==> config.mk <==
export PLATFORM = asap7
export DESIGN_NAME = instr_sequencer
export DESIGN_NICKNAME = d
export VERILOG_FILES = /design/src/rtl/cpu_pkg.sv /design/src/rtl/wait_timer.sv /design/src/rtl/instr_sequencer.sv
export SDC_FILE = /design/constraint.sdc
export NUM_CORES = 1
export LEC_CHECK = 0
export BUFFER_PORTS_ARGS = -buffer_cell BUFx2_ASAP7_75t_R
export CAP_MARGIN = 40
export CELL_PAD_IN_SITES_DETAIL_PLACEMENT = 2
export CELL_PAD_IN_SITES_GLOBAL_PLACEMENT = 2
export CORE_ASPECT_RATIO = 0.8
export CORE_MARGIN = 1
export CORE_UTILIZATION = 36
export CORNER = BC
export CTS_CLUSTER_SIZE = 14
export DETAILED_ROUTE_END_ITERATION = 10
export GPL_ROUTABILITY_DRIVEN = 1
export PLACE_DENSITY_LB_ADDON = 0.1
export SLEW_MARGIN = 20
export SYNTH_ARGS = -nofsm -noshare
export SYNTH_HDL_FRONTEND = slang
export SYNTH_SLANG_ARGS = --single-unit
==> constraint.sdc <==
# times in ps, capacitances in fF
create_clock -name clk -period 710 [get_ports clk]
set_input_delay 71 -clock clk [delete_from_list [all_inputs] [get_ports clk]]
set_output_delay 71 -clock clk [all_outputs]
set_load 0.5 [all_outputs]
==> src/rtl/cpu_pkg.sv <==
// Shared definitions for the 4-bit-opcode CPU: sequencer state encoding,
// opcode values and instruction field positions. control_matrix imports this too.
package cpu_pkg;

  // Encodings are fixed because control_matrix decodes them directly.
  typedef enum logic [2:0] {
    S_IDLE   = 3'd0,
    S_FETCH  = 3'd1,
    S_DECODE = 3'd2,
    S_EXEC   = 3'd3,
    S_MEM    = 3'd4,
    S_WB     = 3'd5,
    S_HALT   = 3'd6,
    S_FAULT  = 3'd7
  } seq_state_t;

  localparam logic [3:0] OP_NOP  = 4'b0000;
  localparam logic [3:0] OP_JMP  = 4'b0001;
  localparam logic [3:0] OP_LDW  = 4'b0010;
  localparam logic [3:0] OP_STW  = 4'b0011;
  localparam logic [3:0] OP_RTR  = 4'b0100;
  localparam logic [3:0] OP_BLT  = 4'b0101;
  localparam logic [3:0] OP_ADD  = 4'b0110;
  localparam logic [3:0] OP_SUB  = 4'b0111;
  localparam logic [3:0] OP_HALT = 4'b1111;

  // Field positions within the instruction word (LSB of each 4-bit slice).
  localparam int OPC_LSB = 12;
  localparam int FA_LSB  = 8;
  localparam int FB_LSB  = 4;
  localparam int FC_LSB  = 0;

  // Opcodes 1000..1110 are unassigned; 1111 is HALT.
  function automatic logic is_illegal(input logic [3:0] op);
    return op[3] && (op != OP_HALT);
  endfunction

endpackage

==> src/rtl/wait_timer.sv <==
// 4-bit handshake wait counter shared by FETCH and MEM. timeout_o flags the
// last permitted wait cycle, so a handshake still missing then ends the wait.
module wait_timer #(
  parameter int TIMEOUT = 15
) (
  input  logic clk,
  input  logic reset,
  input  logic clear_i,
  input  logic en_i,
  output logic timeout_o
);

  localparam logic [3:0] LAST = 4'(TIMEOUT - 1);

  logic [3:0] cnt_q, cnt_d;

  // Next count: clear wins, otherwise count waited cycles without wrapping.
  always_comb begin
    cnt_d = cnt_q;
    if (clear_i)                   cnt_d = 4'd0;
    else if (en_i && cnt_q != 4'hF) cnt_d = cnt_q + 4'd1;
  end

  // Counter register with synchronous active-low reset.
  always_ff @(posedge clk) begin
    if (!reset) cnt_q <= 4'd0;
    else        cnt_q <= cnt_d;
  end

  assign timeout_o = (cnt_q == LAST);

endmodule

==> src/rtl/instr_sequencer.sv <==
// Fetch/decode/execute sequencer: owns the instruction register, drives the
// state/opcode/branch_flag inputs of control_matrix and handshakes with
// instruction and data memory. All status outputs are Moore (register-only).
module instr_sequencer
  import cpu_pkg::*;
#(
  parameter int INSTR_W = 16,
  parameter int TIMEOUT = 15,
  parameter int CNT_W   = 16
) (
  input  logic               clk,
  input  logic               reset,
  input  logic               run,
  input  logic               step,
  input  logic [INSTR_W-1:0] instr_data,
  input  logic               instr_valid,
  input  logic               mem_ready,
  output logic               fetch_req,
  output logic               mem_req,
  output logic [2:0]         state,
  output logic [3:0]         opcode,
  output logic [3:0]         field_a,
  output logic [3:0]         field_b,
  output logic [3:0]         field_c,
  output logic               branch_flag,
  output logic               halted,
  output logic               fault,
  output logic [CNT_W-1:0]   retired
);

  // Handshake: fetch_req / mem_req stay high for every cycle spent in
  // FETCH / MEM; the cycle on which instr_valid / mem_ready is seen high
  // completes the transfer and the request drops on the next state.

  seq_state_t         state_q, state_d;
  logic [INSTR_W-1:0] ir_q, ir_d;
  logic [CNT_W-1:0]   retired_q, retired_d;
  logic               retire;
  logic               tmr_clear, tmr_en, tmr_timeout;
  logic [3:0]         op;
  seq_state_t         cont_state;

  assign op         = ir_q[OPC_LSB +: 4];
  assign cont_state = run ? S_FETCH : S_IDLE;

  wait_timer #(.TIMEOUT(TIMEOUT)) u_wait_timer (
    .clk       (clk),
    .reset     (reset),
    .clear_i   (tmr_clear),
    .en_i      (tmr_en),
    .timeout_o (tmr_timeout)
  );

  // Next-state, IR capture and retire decision.
  always_comb begin
    state_d = state_q;
    ir_d    = ir_q;
    retire  = 1'b0;
    case (state_q)
      S_IDLE:   if (run || step) state_d = S_FETCH;
      S_FETCH: begin
        if (instr_valid) begin
          ir_d    = instr_data;
          state_d = S_DECODE;
        end else if (tmr_timeout) begin
          state_d = S_FAULT;
        end
      end
      S_DECODE: begin
        if (op == OP_HALT)     state_d = S_HALT;
        else if (is_illegal(op)) state_d = S_FAULT;
        else                   state_d = S_EXEC;
      end
      S_EXEC: begin
        case (op)
          OP_LDW, OP_STW: state_d = S_MEM;
          OP_JMP, OP_BLT: begin
            retire  = 1'b1;
            state_d = cont_state;
          end
          OP_NOP, OP_RTR, OP_ADD, OP_SUB: state_d = S_WB;
          default: state_d = S_WB;
        endcase
      end
      S_MEM: begin
        if (mem_ready) begin
          if (op == OP_LDW) begin
            state_d = S_WB;
          end else begin
            retire  = 1'b1;
            state_d = cont_state;
          end
        end else if (tmr_timeout) begin
          state_d = S_FAULT;
        end
      end
      S_WB: begin
        retire  = 1'b1;
        state_d = cont_state;
      end
      S_HALT:  state_d = S_HALT;
      S_FAULT: state_d = S_FAULT;
      default: state_d = S_FAULT;
    endcase

    // Timer restarts on every state entry and counts only unanswered waits.
    tmr_clear = (state_d != state_q);
    tmr_en    = ((state_q == S_FETCH) && !instr_valid) ||
                ((state_q == S_MEM) && !mem_ready);

    retired_d = retired_q;
    if (retire && (retired_q != {CNT_W{1'b1}})) retired_d = retired_q + 1'b1;
  end

  // State, IR and retire counter registers.
  always_ff @(posedge clk) begin
    if (!reset) begin
      state_q   <= S_IDLE;
      ir_q      <= '0;
      retired_q <= '0;
    end else begin
      state_q   <= state_d;
      ir_q      <= ir_d;
      retired_q <= retired_d;
    end
  end

  assign state       = state_q;
  assign fetch_req   = (state_q == S_FETCH);
  assign mem_req     = (state_q == S_MEM);
  assign halted      = (state_q == S_HALT);
  assign fault       = (state_q == S_FAULT);
  assign branch_flag = (state_q == S_EXEC) && ((op == OP_JMP) || (op == OP_BLT));
  assign opcode      = op;
  assign field_a     = ir_q[FA_LSB +: 4];
  assign field_b     = ir_q[FB_LSB +: 4];
  assign field_c     = ir_q[FC_LSB +: 4];
  assign retired     = retired_q;

endmodule

Yosys cells after proc, flatten, opt, wreduce, memory -nomap -nowiden
Index checks and enable logic that the tools add are counted.

Bitwise operators: 1. Mux-type cells: 14. Add/subtract/negate cells: 2. Shift-type cells: 0. Order comparisons: 0. Divide/modulo/power cells: 0. Multiply operators: 0. Eq/ne operators: 17. Reduce and logical (&&, ||, !) cells: 16.

Operators with widths (count): $pmux W3 S8 (1); $mux W3 (7); $add A16 B1 Y16 const B (1); $ne A16 B16 Y1 const B (1); $eq A3 B3 Y1 const B (4); $eq A4 B2 Y1 const B (2); $eq A4 B4 Y1 const B (2); $ne A4 B4 Y1 const B (2); $eq A3 B2 Y1 const B (2); $logic_and A1 B1 Y1 (6); $pmux W3 S2 (1); $reduce_or A2 Y1 (3); $add A4 B1 Y4 const B (1); $eq A4 B1 Y1 const B (1); $eq A4 B3 Y1 const B (1); $mux W1 (4); $eq A3 B1 Y1 const B (1); $logic_not A3 Y1 (1); $logic_or A1 B1 Y1 (3); $ne A3 B3 Y1 (1); $pmux W1 S3 (1); $logic_not A1 Y1 (2); $reduce_and A2 Y1 (1); $not A1 Y1 (1).

Bits in writable memories: 0. Bits in read-only memories: 0. Input port bits: 22. Register bits: 39. Logic and storage cells: 54. Output and inout bits: 40. Bits in latches: 0. Memories: 0.

Logic depth before layout (Yosys ltp)
Gate-level depths: netlist of run 1.

Depth after elaboration: 7. Mapped depth: 7. Gate-level depth less buffers: 6.

By module
Synthesis of run 1 repeated with hierarchy kept, for this count alone.

Cell total of the unflattened synthesis: 244. Area, all modules: 29.714 µm².

Modules (own cells, without submodules): instr_sequencer (instances 1, area an instance 26.900 µm², sequential area each 10.206 µm², cells an instance 221); wait_timer (instances 1, area an instance 2.814 µm², sequential area each 1.166 µm², cells an instance 23).

Worst setup path before layout of run 1
Ideal clock, no wire load.

Path type: register to register. Start: reg retired_q[1] (netlist: retired[1]). End: reg retired_q[0] (netlist: retired[0]). Period minus slack after synthesis: 232.4 ps. Required time: 695.1 ps. Stages on the path, launching flop included: 7. Arrival: 217.5 ps. Path slack: 477.6 ps. Library setup time: 14.9 ps. Buffers on the path: 0. Cell sequence: DFFHQNx1 OR4x2 OR5x2 OR3x2 NAND2x2 XNOR2x2 AND2x4.

Word-level cells in the longest chain between the ends: 2.

Ends and longest elaborated chain: start: declaration (line instr_sequencer.sv:37) `logic [CNT_W-1:0] retired_q, retired_d;`; start signal: assignment (line instr_sequencer.sv:124) `retired_q <= retired_d;`; $ne A16 B16 Y1 (line instr_sequencer.sv:112) `if (retire && (retired_q != {CNT_W{1'b1}})) retired_d = retired_q + 1'b1;`; $logic_and A1 B1 Y1 (line instr_sequencer.sv:112).

Every way passes these cells. A chain may end at the register's enable or synchronous reset.

Final worst setup path of run 1
Start: reg state_q[0] (netlist: state[0]). End: out fetch_req.

Word-level cells in the longest chain between the ends: 1.

Ends and longest elaborated chain: start: declaration (line instr_sequencer.sv:35) `seq_state_t state_q, state_d;`; start signal: assignment (line instr_sequencer.sv:122) `state_q <= state_d;`; $eq A3 B1 Y1 (line instr_sequencer.sv:129) `assign fetch_req = (state_q == S_FETCH);`; end: declaration (line instr_sequencer.sv:18) `output logic fetch_req,`.

Every way passes these cells.

==> results of run 1 <==
==> layout make-up <==
type,count,share of cell area [%]
clock buffer,6,1.35
clock inverter,2,0.531
inverter,42,5.18
multi-input combinational,147,43.9
sequential,39,31.8
tap,58,4.73
timing repair buffer,61,12.4
==> layout by cell type, fill, tap and decap left out, drive strengths merged, types with 3 or more instances in the layout <==
cell,count
OA21,5
AND3,13
AND5,4
OAI21,8
OR3,14
NAND2,10
AO21,22
NOR2,4
OR4,11
XNOR2,5
AND4,8
OA211,21
AOI21,3
BUF,67
INV,44
AND2,8
DFFHQN,39
==> power breakdown <==
group	internal, µW	switching, µW	leakage [µW]
combinational	24.5	22.3	0.0155
clock	15.2	30.4	0.000451
sequential	91.4	5.83	0.00640
total	131	58.5	0.0223
==> critical path, cell delays in order, from the launching register on <==
cell and delay (ps):
DFFHQNx1 67, INVx2 27, AND3x1 61, BUFx2 26
==> state kept, by name, summed over array words and instances, names as in the netlist <==
signal / flops
ir_q: 16
retired: 16
state: 3
u_wait_timer.cnt_q: 4
==> worst paths after layout <==
| kind | end | startpoint | depth (start not counted) |
|---|---|---|---|
| setup reg to reg | ir_q[15] | state[0] | 4 |
| hold reg to reg | retired[15] | retired[15] | 1 |
| hold / removal | retired[15] | retired[15] | 1 |
| setup / recovery | fetch_req | state[0] | 3 |
==> metrics by stage <==
stage | utilization [%] | setup slack, ps
3_3_place_gp | 44.3 | 459
2_1_floorplan | - | 478
5_1_grt | 45.2 | 404
6_report | 45.2 | 413
3_5_place_dp | 44.3 | 455
4_1_cts | 45.2 | 412
==> kinds of logic (layout without fill, tap and decap cells) <==
family	Yosys count	count (layout)	synth area share [%]
compound gates	63	63	23.1
xor+xnor	6	6	3.23
buf+inv	54	111	9.15
flops	39	39	38.2
simple gates	78	78	26.4
==> metal layers <==
metal  routed length, µm  vias up
M1                     -      951
M2                   301     1278
M3                   287      107
M4                    65       37
M5                    27        0
M6                     0        0
M7                     0        -
==> impl_metrics.ini, run 1 <==
[run_status]
run_status = finished, final reports clean

[placed_design]
placed_cells_incl_taps = 347
detailed_place.area_um2 = 35.1
final_gp_congestion = 0.529
detailed_place_hpwl_um = 516
number_of_input_and_output_port_buffers_inserted = 61

[finish]
areaGrowthSynthToFinish_pct = 19.9
final_layout_size_suffix_gt1_share_pct = 42.4
layout.nets = 318
stdcell_area_um2 = 35.7
insertedDiodeCount = 0
multi_input_area_um2 = 15.7
area.sequential_um2 = 11.4
nFillCells = 536
final_cells = 355

[route]
initialDrtViolationCount = 59
drt.antenna.violating_nets = 0
detailed_routing_iterations_pass_1 = 2
post_route_wl_um = 682
via_count = 2373
number_of_remaining_drc_errors = 0
detail_route.vias_per_cell = 6.68
routedWlPerCell_um = 1.92

[global_route]
globalRoute.busiestLayer = M2
m3_track_demand_over_resource_in_global_routing_pct = 12.3
grtUsageTotal_pct = 6.92
grt_pass1_vias = 2374
grt_pass1_wl_um = 1100
overflow = 0
grt_use_m2_pct = 15.6
global_route.usage.m4_pct = 3.62
grt_max_degree = 37

[sta]
hold_violations = 0
post-route-min-period_ps = 297
min_period_over_period_pct = 41.9
worst_clock_skew_ps = 4.24
fmax_mhz = 3370
finalMaxSlewViolations = 0
grt_setup_unrepaired = no
slew_headroom_pct = 68.1
whs_ps = 40.4
finalSetupViolations = 0
fin_setup_tns_ps = 0
tightestPinTransition_ps = 102

[pwr]
fin_total_pwr_uw = 190
leakagePower_uw = 0.0223
peakVddDrop_mv = 1.06
power-per-cell-area_nw_per_um2 = 5310

[synth]
post_synth.cell_area_avg_um2 = 0.124
synth.yosys.warnings = 1
ys_top_cells_by_area = DFFHQNx1, OA211x2, AO21x1, INVx1, OR3x1
synth.ff_latch_count = 39
seq_area_frac_synth_pct = 38.2
mappedNetlistArea_um2 = 29.8
count_of_cell_types_in_the_netlist = 35
ys_async_rst_share_pct = 0
synthDominantAreaCellType = DFFHQNx1
syn-num-nets = 262
yosys_most_used_dff = DFFHQNx1
yosys.cell_count.top_type = INVx1
yosys-top-cells-count = INVx1, DFFHQNx1, AO21x1
post-synth-top-area-fraction_pct = 38.2
netlist_instances = 240

[floorplanning]
initial_core_util_pct = 37.7
io_pins = 62
placementRows = 29
die_x_um = 12.2
fp.dieArea_um2 = 123
floorplan.die.height_um = 10.1
total_core_area_um2 = 79.1

[cts]
cts.repair_timing.setup_buffer_count = 0
cts-buffers-inserted = 5
insertion_delay_ps = 40
max-clock-path-buffers = 2
cts.sinks = 39
root_buffer = BUFx2
tritoncts = done
clkTransAtPathRegs_ps = 29
hold_bufs_inserted_after_cts = 0
cts-resized-gates = 0
h_tree_levels = 2

[worst_setup_path]
worst-setup-path-type = register to output port
worst_ep_required_time_ps = 639
setup.worst_path.end_class = output port
timing.reg2reg.setup_slack_ps = 456
timing.critical_path.arrival_ps = 226
crit_path_max_fanout = 19
worstSetupStartpointType = register

[hold_path]
holdCritPathClass = register to register

[run]
maxCapViolCount = 0
Note: power is estimated with default switching activity, not from simulation.
==> inputs of run 2 (changes only) <==
Settings changed: CORE_UTILIZATION 36 to 33.
Clock period 710 ps to 275 ps, I/O delays scaled along.
==> run 2 against run 1 <==
  * Wire length grew 2.6%
  * Setup slack lost 380 ps
  * Register-to-register slack lost 420 ps
  * Global-route usage shrank 0.25 points
  * Sequential power grew to 2.5 times the previous value
  * Clock power grew 120%
  * Critical endpoint is now retired[0]
==> impl_metrics.ini, run 2 (synthesis gave the netlist of run 1 again) <==
[sta]
slew_headroom_pct = 70.7
grt_setup_unrepaired = no
finalSetupViolations = 0
finalMaxSlewViolations = 0
fmax_mhz = 4110
fin_setup_tns_ps = 0
setup_ws_ps = 31.8
worst_clock_skew_ps = 3.67
tightestPinTransition_ps = 93.7
post-route-min-period_ps = 243
hold_violations = 0
min_period_over_period_pct = 88.4

[floorplanning]
die_x_um = 12.6
placementRows = 31
floorplan.die.height_um = 10.5
fp.dieArea_um2 = 133
total_core_area_um2 = 88.6
io_pins = 62
initial_core_util_pct = 33.6

[global_route]
grtUsageTotal_pct = 6.67
grt_max_degree = 37
grt_pass1_wl_um = 1140
overflow = 0
grt_pass1_vias = 2395

[worst_setup_path]
slowest_stage = OR5x2
timing.critical_path.arrival_ps = 277
worst_ep_required_time_ps = 309
crit_path_launch = retired[1]
cpPeakStageDelay_ps = 49
worstSetupStartpointType = register
cp.buffers_inverters = 0
path_delay_family = simple AND/OR/NAND/NOR gates
critical_path.cell_chain = OR4x2 -> OR5x2 -> OR3x2 -> NAND2x2 -> XNOR2x2 -> AND2x4
setup.worst_path.end_class = register
critical_path.reg2reg.startpoint = retired[1]
crit_path_max_fanout = 8
worst-setup-path-type = register to register

[run_status]
run_status = finished, final reports clean

[pwr]
leakagePower_uw = 0.0226
power-per-cell-area_nw_per_um2 = 13300
peakVddDrop_mv = 2.84

[cts]
cts-buffers-inserted = 5
cts-resized-gates = 0
root_buffer = BUFx2
cts.repair_timing.setup_buffer_count = 0
hold_bufs_inserted_after_cts = 0
h_tree_levels = 2
insertion_delay_ps = 39
max-clock-path-buffers = 2
tritoncts = done
clkTransAtPathRegs_ps = 26
cts.sinks = 39

[hold_path]
holdCritPathClass = input pin to register
hold_path_startpoint = instr_data[10]

[placed_design]
final_gp_congestion = 0.510
detailed_place_hpwl_um = 531
number_of_input_and_output_port_buffers_inserted = 61
post_placement_setup_slack_ps = 30.2

[finish]
insertedDiodeCount = 0
areaGrowthSynthToFinish_pct = 20.9
final_common_cell = BUFx2
final_layout_size_suffix_gt1_share_pct = 43.0
most_frequent_cells_in_the_layout = BUFx2, INVx1, DFFHQNx1
layout.nets = 322

[route]
post_route_wl_um = 700
via_count = 2338
detail_route.vias_per_cell = 6.46
routedWlPerCell_um = 1.93
number_of_remaining_drc_errors = 0
detailed_routing_iterations_pass_1 = 2
initialDrtViolationCount = 31
drt.antenna.violating_nets = 0

[run]
maxCapViolCount = 0
run 2: cell types whose count changed in the layout (fill, tap and decap cells not counted), sizes merged:
cell and delta:
BUF +4, INV -1
run 2: power breakdown:
group / switching (µW) / internal (µW) / total, µW / leakage [µW]
Combinational: 63.7 / 67.0 / 131 / 0.0159
Clock: 70.2 / 31.3 / 102 / 0.000310
Sequential: 10.6 / 236 / 246 / 0.00640
run 2: metrics by stage:
stage               utilization (%)  cell area (µm²)  hold WS [ps]  cells  total power, µW
global placement               40.1             35.5          39.4    355              386
global route                   40.7             36.0          3.36    362              495
floorplan                         -             29.8          30.1    240              352
CTS                            40.7             36.0          4.48    362              485
detailed placement             40.1             35.5          39.9    355              387
finish                         40.7             36.0          6.24    362              479
run 2: path summary, 6_finish.rpt:
kind                                    end  slack, ps  depth (start not counted)
worst max-delay path             retired[0]         32                          6
worst min-delay path               ir_q[10]          6                          2
worst min register to register  retired[15]         41                          1
worst max register to register   retired[0]         32                          6
run 2: layer usage:
| layer | track usage, % | vias to the layer above | part of all wire [%] | wire (µm) |
|---|---|---|---|---|
| M1 | - | 958 | - | - |
| M2 | 16.0 | 1252 | 47 | 327 |
| M3 | 11.2 | 97 | 41 | 287 |
| M4 | 3.70 | 31 | 8.6 | 60 |
| M5 | 1.83 | 0 | 3.4 | 24 |
| M6 | 0 | 0 | 0 | 0 |
| M7 | 0 | - | 0 | 0 |
run 2: final cells by class:
class,instances,area (µm²)
Inverter,42,1.85
Clock inverter,1,0.0729
Fill cell,580,52.6
Timing Repair Buffer,65,4.80
Sequential cell,39,11.4
Multi-Input combinational cell,147,15.7
Tap cell,62,1.81
Clock buffer,6,0.437
==> inputs of run 3 (changes only) <==
Settings changed: CORE_MARGIN 1 to 2.5.
==> run 3 against run 2 <==
  * Sequential cell count unchanged
  * Largest power group unchanged
  * Sequential share of layout area fell by 0.47 points
  * Clock skew down 0.41 ps
  * Final area increased by 1.5%
==> impl_metrics.ini, run 3 (synthesis gave the netlist of run 1 again) <==
[pwr]
combPwrFrac_pct = 23.8
switching_share_pct = 27.1
leakagePower_uw = 0.0232
pwr-share-clk_pct = 31.9
peakVddDrop_mv = 6.12
power-per-cell-area_nw_per_um2 = 15200
proportion_of_power_drawn_by_flip_flops_and_latches_pct = 44.2
net-switching-power_uw = 151
internal_power_uw = 405

[floorplanning]
fp.dieArea_um2 = 211
initial_core_util_pct = 34.7
total_core_area_um2 = 85.7
die_x_um = 15.6
floorplan.die.height_um = 13.5
io_pins = 62
placementRows = 30

[cts]
cts.sinks = 39
max-clock-path-buffers = 2
tritoncts = done
cts.repair_timing.setup_buffer_count = 0
insertion_delay_ps = 40
h_tree_levels = 2
cts-resized-gates = 0
root_buffer = BUFx2
hold_bufs_inserted_after_cts = 0
clkTransAtPathRegs_ps = 28
cts-buffers-inserted = 5

[worst_setup_path]
timing.critical_path.arrival_ps = 276
crit_path_max_fanout = 8
worstRegToRegCells = 6
worst-setup-path-type = register to register
worst_ep_required_time_ps = 309
setup.worst_path.end_class = register
worstSetupStartpointType = register

[route]
number_of_remaining_drc_errors = 0
detail_route.vias_per_cell = 6.47
detailed_routing_iterations_pass_1 = 2
post_route_wl_um = 814
m4_wirelength_um = 110
initialDrtViolationCount = 39
routedWlPerCell_um = 2.25
drt.antenna.violating_nets = 0
via_count = 2335
wl_m3_um = 317
wire_length_on_m2_um = 337

[sta]
grt_setup_unrepaired = no
post-route-min-period_ps = 241
slew_headroom_pct = 71.5
worst_clock_skew_ps = 3.26
fin_setup_tns_ps = 0
tightestPinTransition_ps = 91.1
finalMaxSlewViolations = 0
finalSetupViolations = 0
min_period_over_period_pct = 87.7
fmax_mhz = 4150
hold_violations = 0

[global_route]
overflow = 0
grt_pass1_vias = 2437
grtUsageTotal_pct = 4.78
grt_max_degree = 37
grt_pass1_wl_um = 1280

[finish]
stdcell_area_um2 = 36.6
most_frequent_cells_in_the_layout = BUFx2, INVx1, DFFHQNx1
final_layout_size_suffix_gt1_share_pct = 43.2
layout.nets = 322
areaGrowthSynthToFinish_pct = 22.8
final_common_cell = BUFx2
insertedDiodeCount = 0

[run]
maxCapViolCount = 0

[placed_design]
final_gp_congestion = 0.539
detailed_place_hpwl_um = 637
detailed_place.area_um2 = 35.5
number_of_input_and_output_port_buffers_inserted = 61

[run_status]
run_status = finished, final reports clean

[hold_path]
hold_depth = 2
holdCritPathClass = input pin to register
run 3: stage by stage:
stage	std cells	power, µW	utilization, %	worst slack [ps]	hold WS, ps
detailed placement	353	389	41.4	31.6	39.4
global placement	353	388	41.4	33.6	39.0
global route	361	576	42.7	25.7	0.429
floorplan	240	352	-	42.6	30.1
CTS	361	563	42.7	33.6	2.69
finish	361	556	42.7	33.7	4.82
run 3: final cells by class:
cell class,instances,area [µm²]
Clock buffer,8,1.11
Fill cell,583,49.2
Inverter,42,1.85
Multi-Input combinational cell,147,15.7
Sequential cell,39,11.4
Tap cell,60,1.75
Timing Repair Buffer,65,4.80
run 3: path summary, 6_finish.rpt:
kind,from,to,slack (ps)
worst min-delay path,instr_data[1],ir_q[1],5
worst max-delay path,retired[1],retired[4],34
worst min register to register,retired[15],retired[15],40
worst max register to register,retired[1],retired[4],34
run 3: worst max-delay path, cell delays in order (launching register included):
cell and delay, ps:
DFFHQNx1 50, OR4x2 43, OR5x2 49, OR3x2 34, NAND2x2 20, OR3x1 19, AND3x2 20
run 3: power by group through the flow:
| stage | clock [µW] | sequential [µW] | combinational (µW) |
|---|---|---|---|
| final | 178 | 246 | 132 |
| after global routing | 188 | 247 | 141 |
| after CTS | 182 | 246 | 135 |
| after detailed placement | 0 | 255 | 135 |
| after global placement | 0 | 254 | 134 |
| after floorplan | 0 | 252 | 101 |
run 3: routing by layer:
metal	up-vias	GRT usage, %	share of wire, %
M7	-	0	0
M3	94	7.80	39
M5	0	1.96	6.0
M2	1248	9.96	41
M4	34	4.01	14
M6	0	0	0
M1	959	-	-
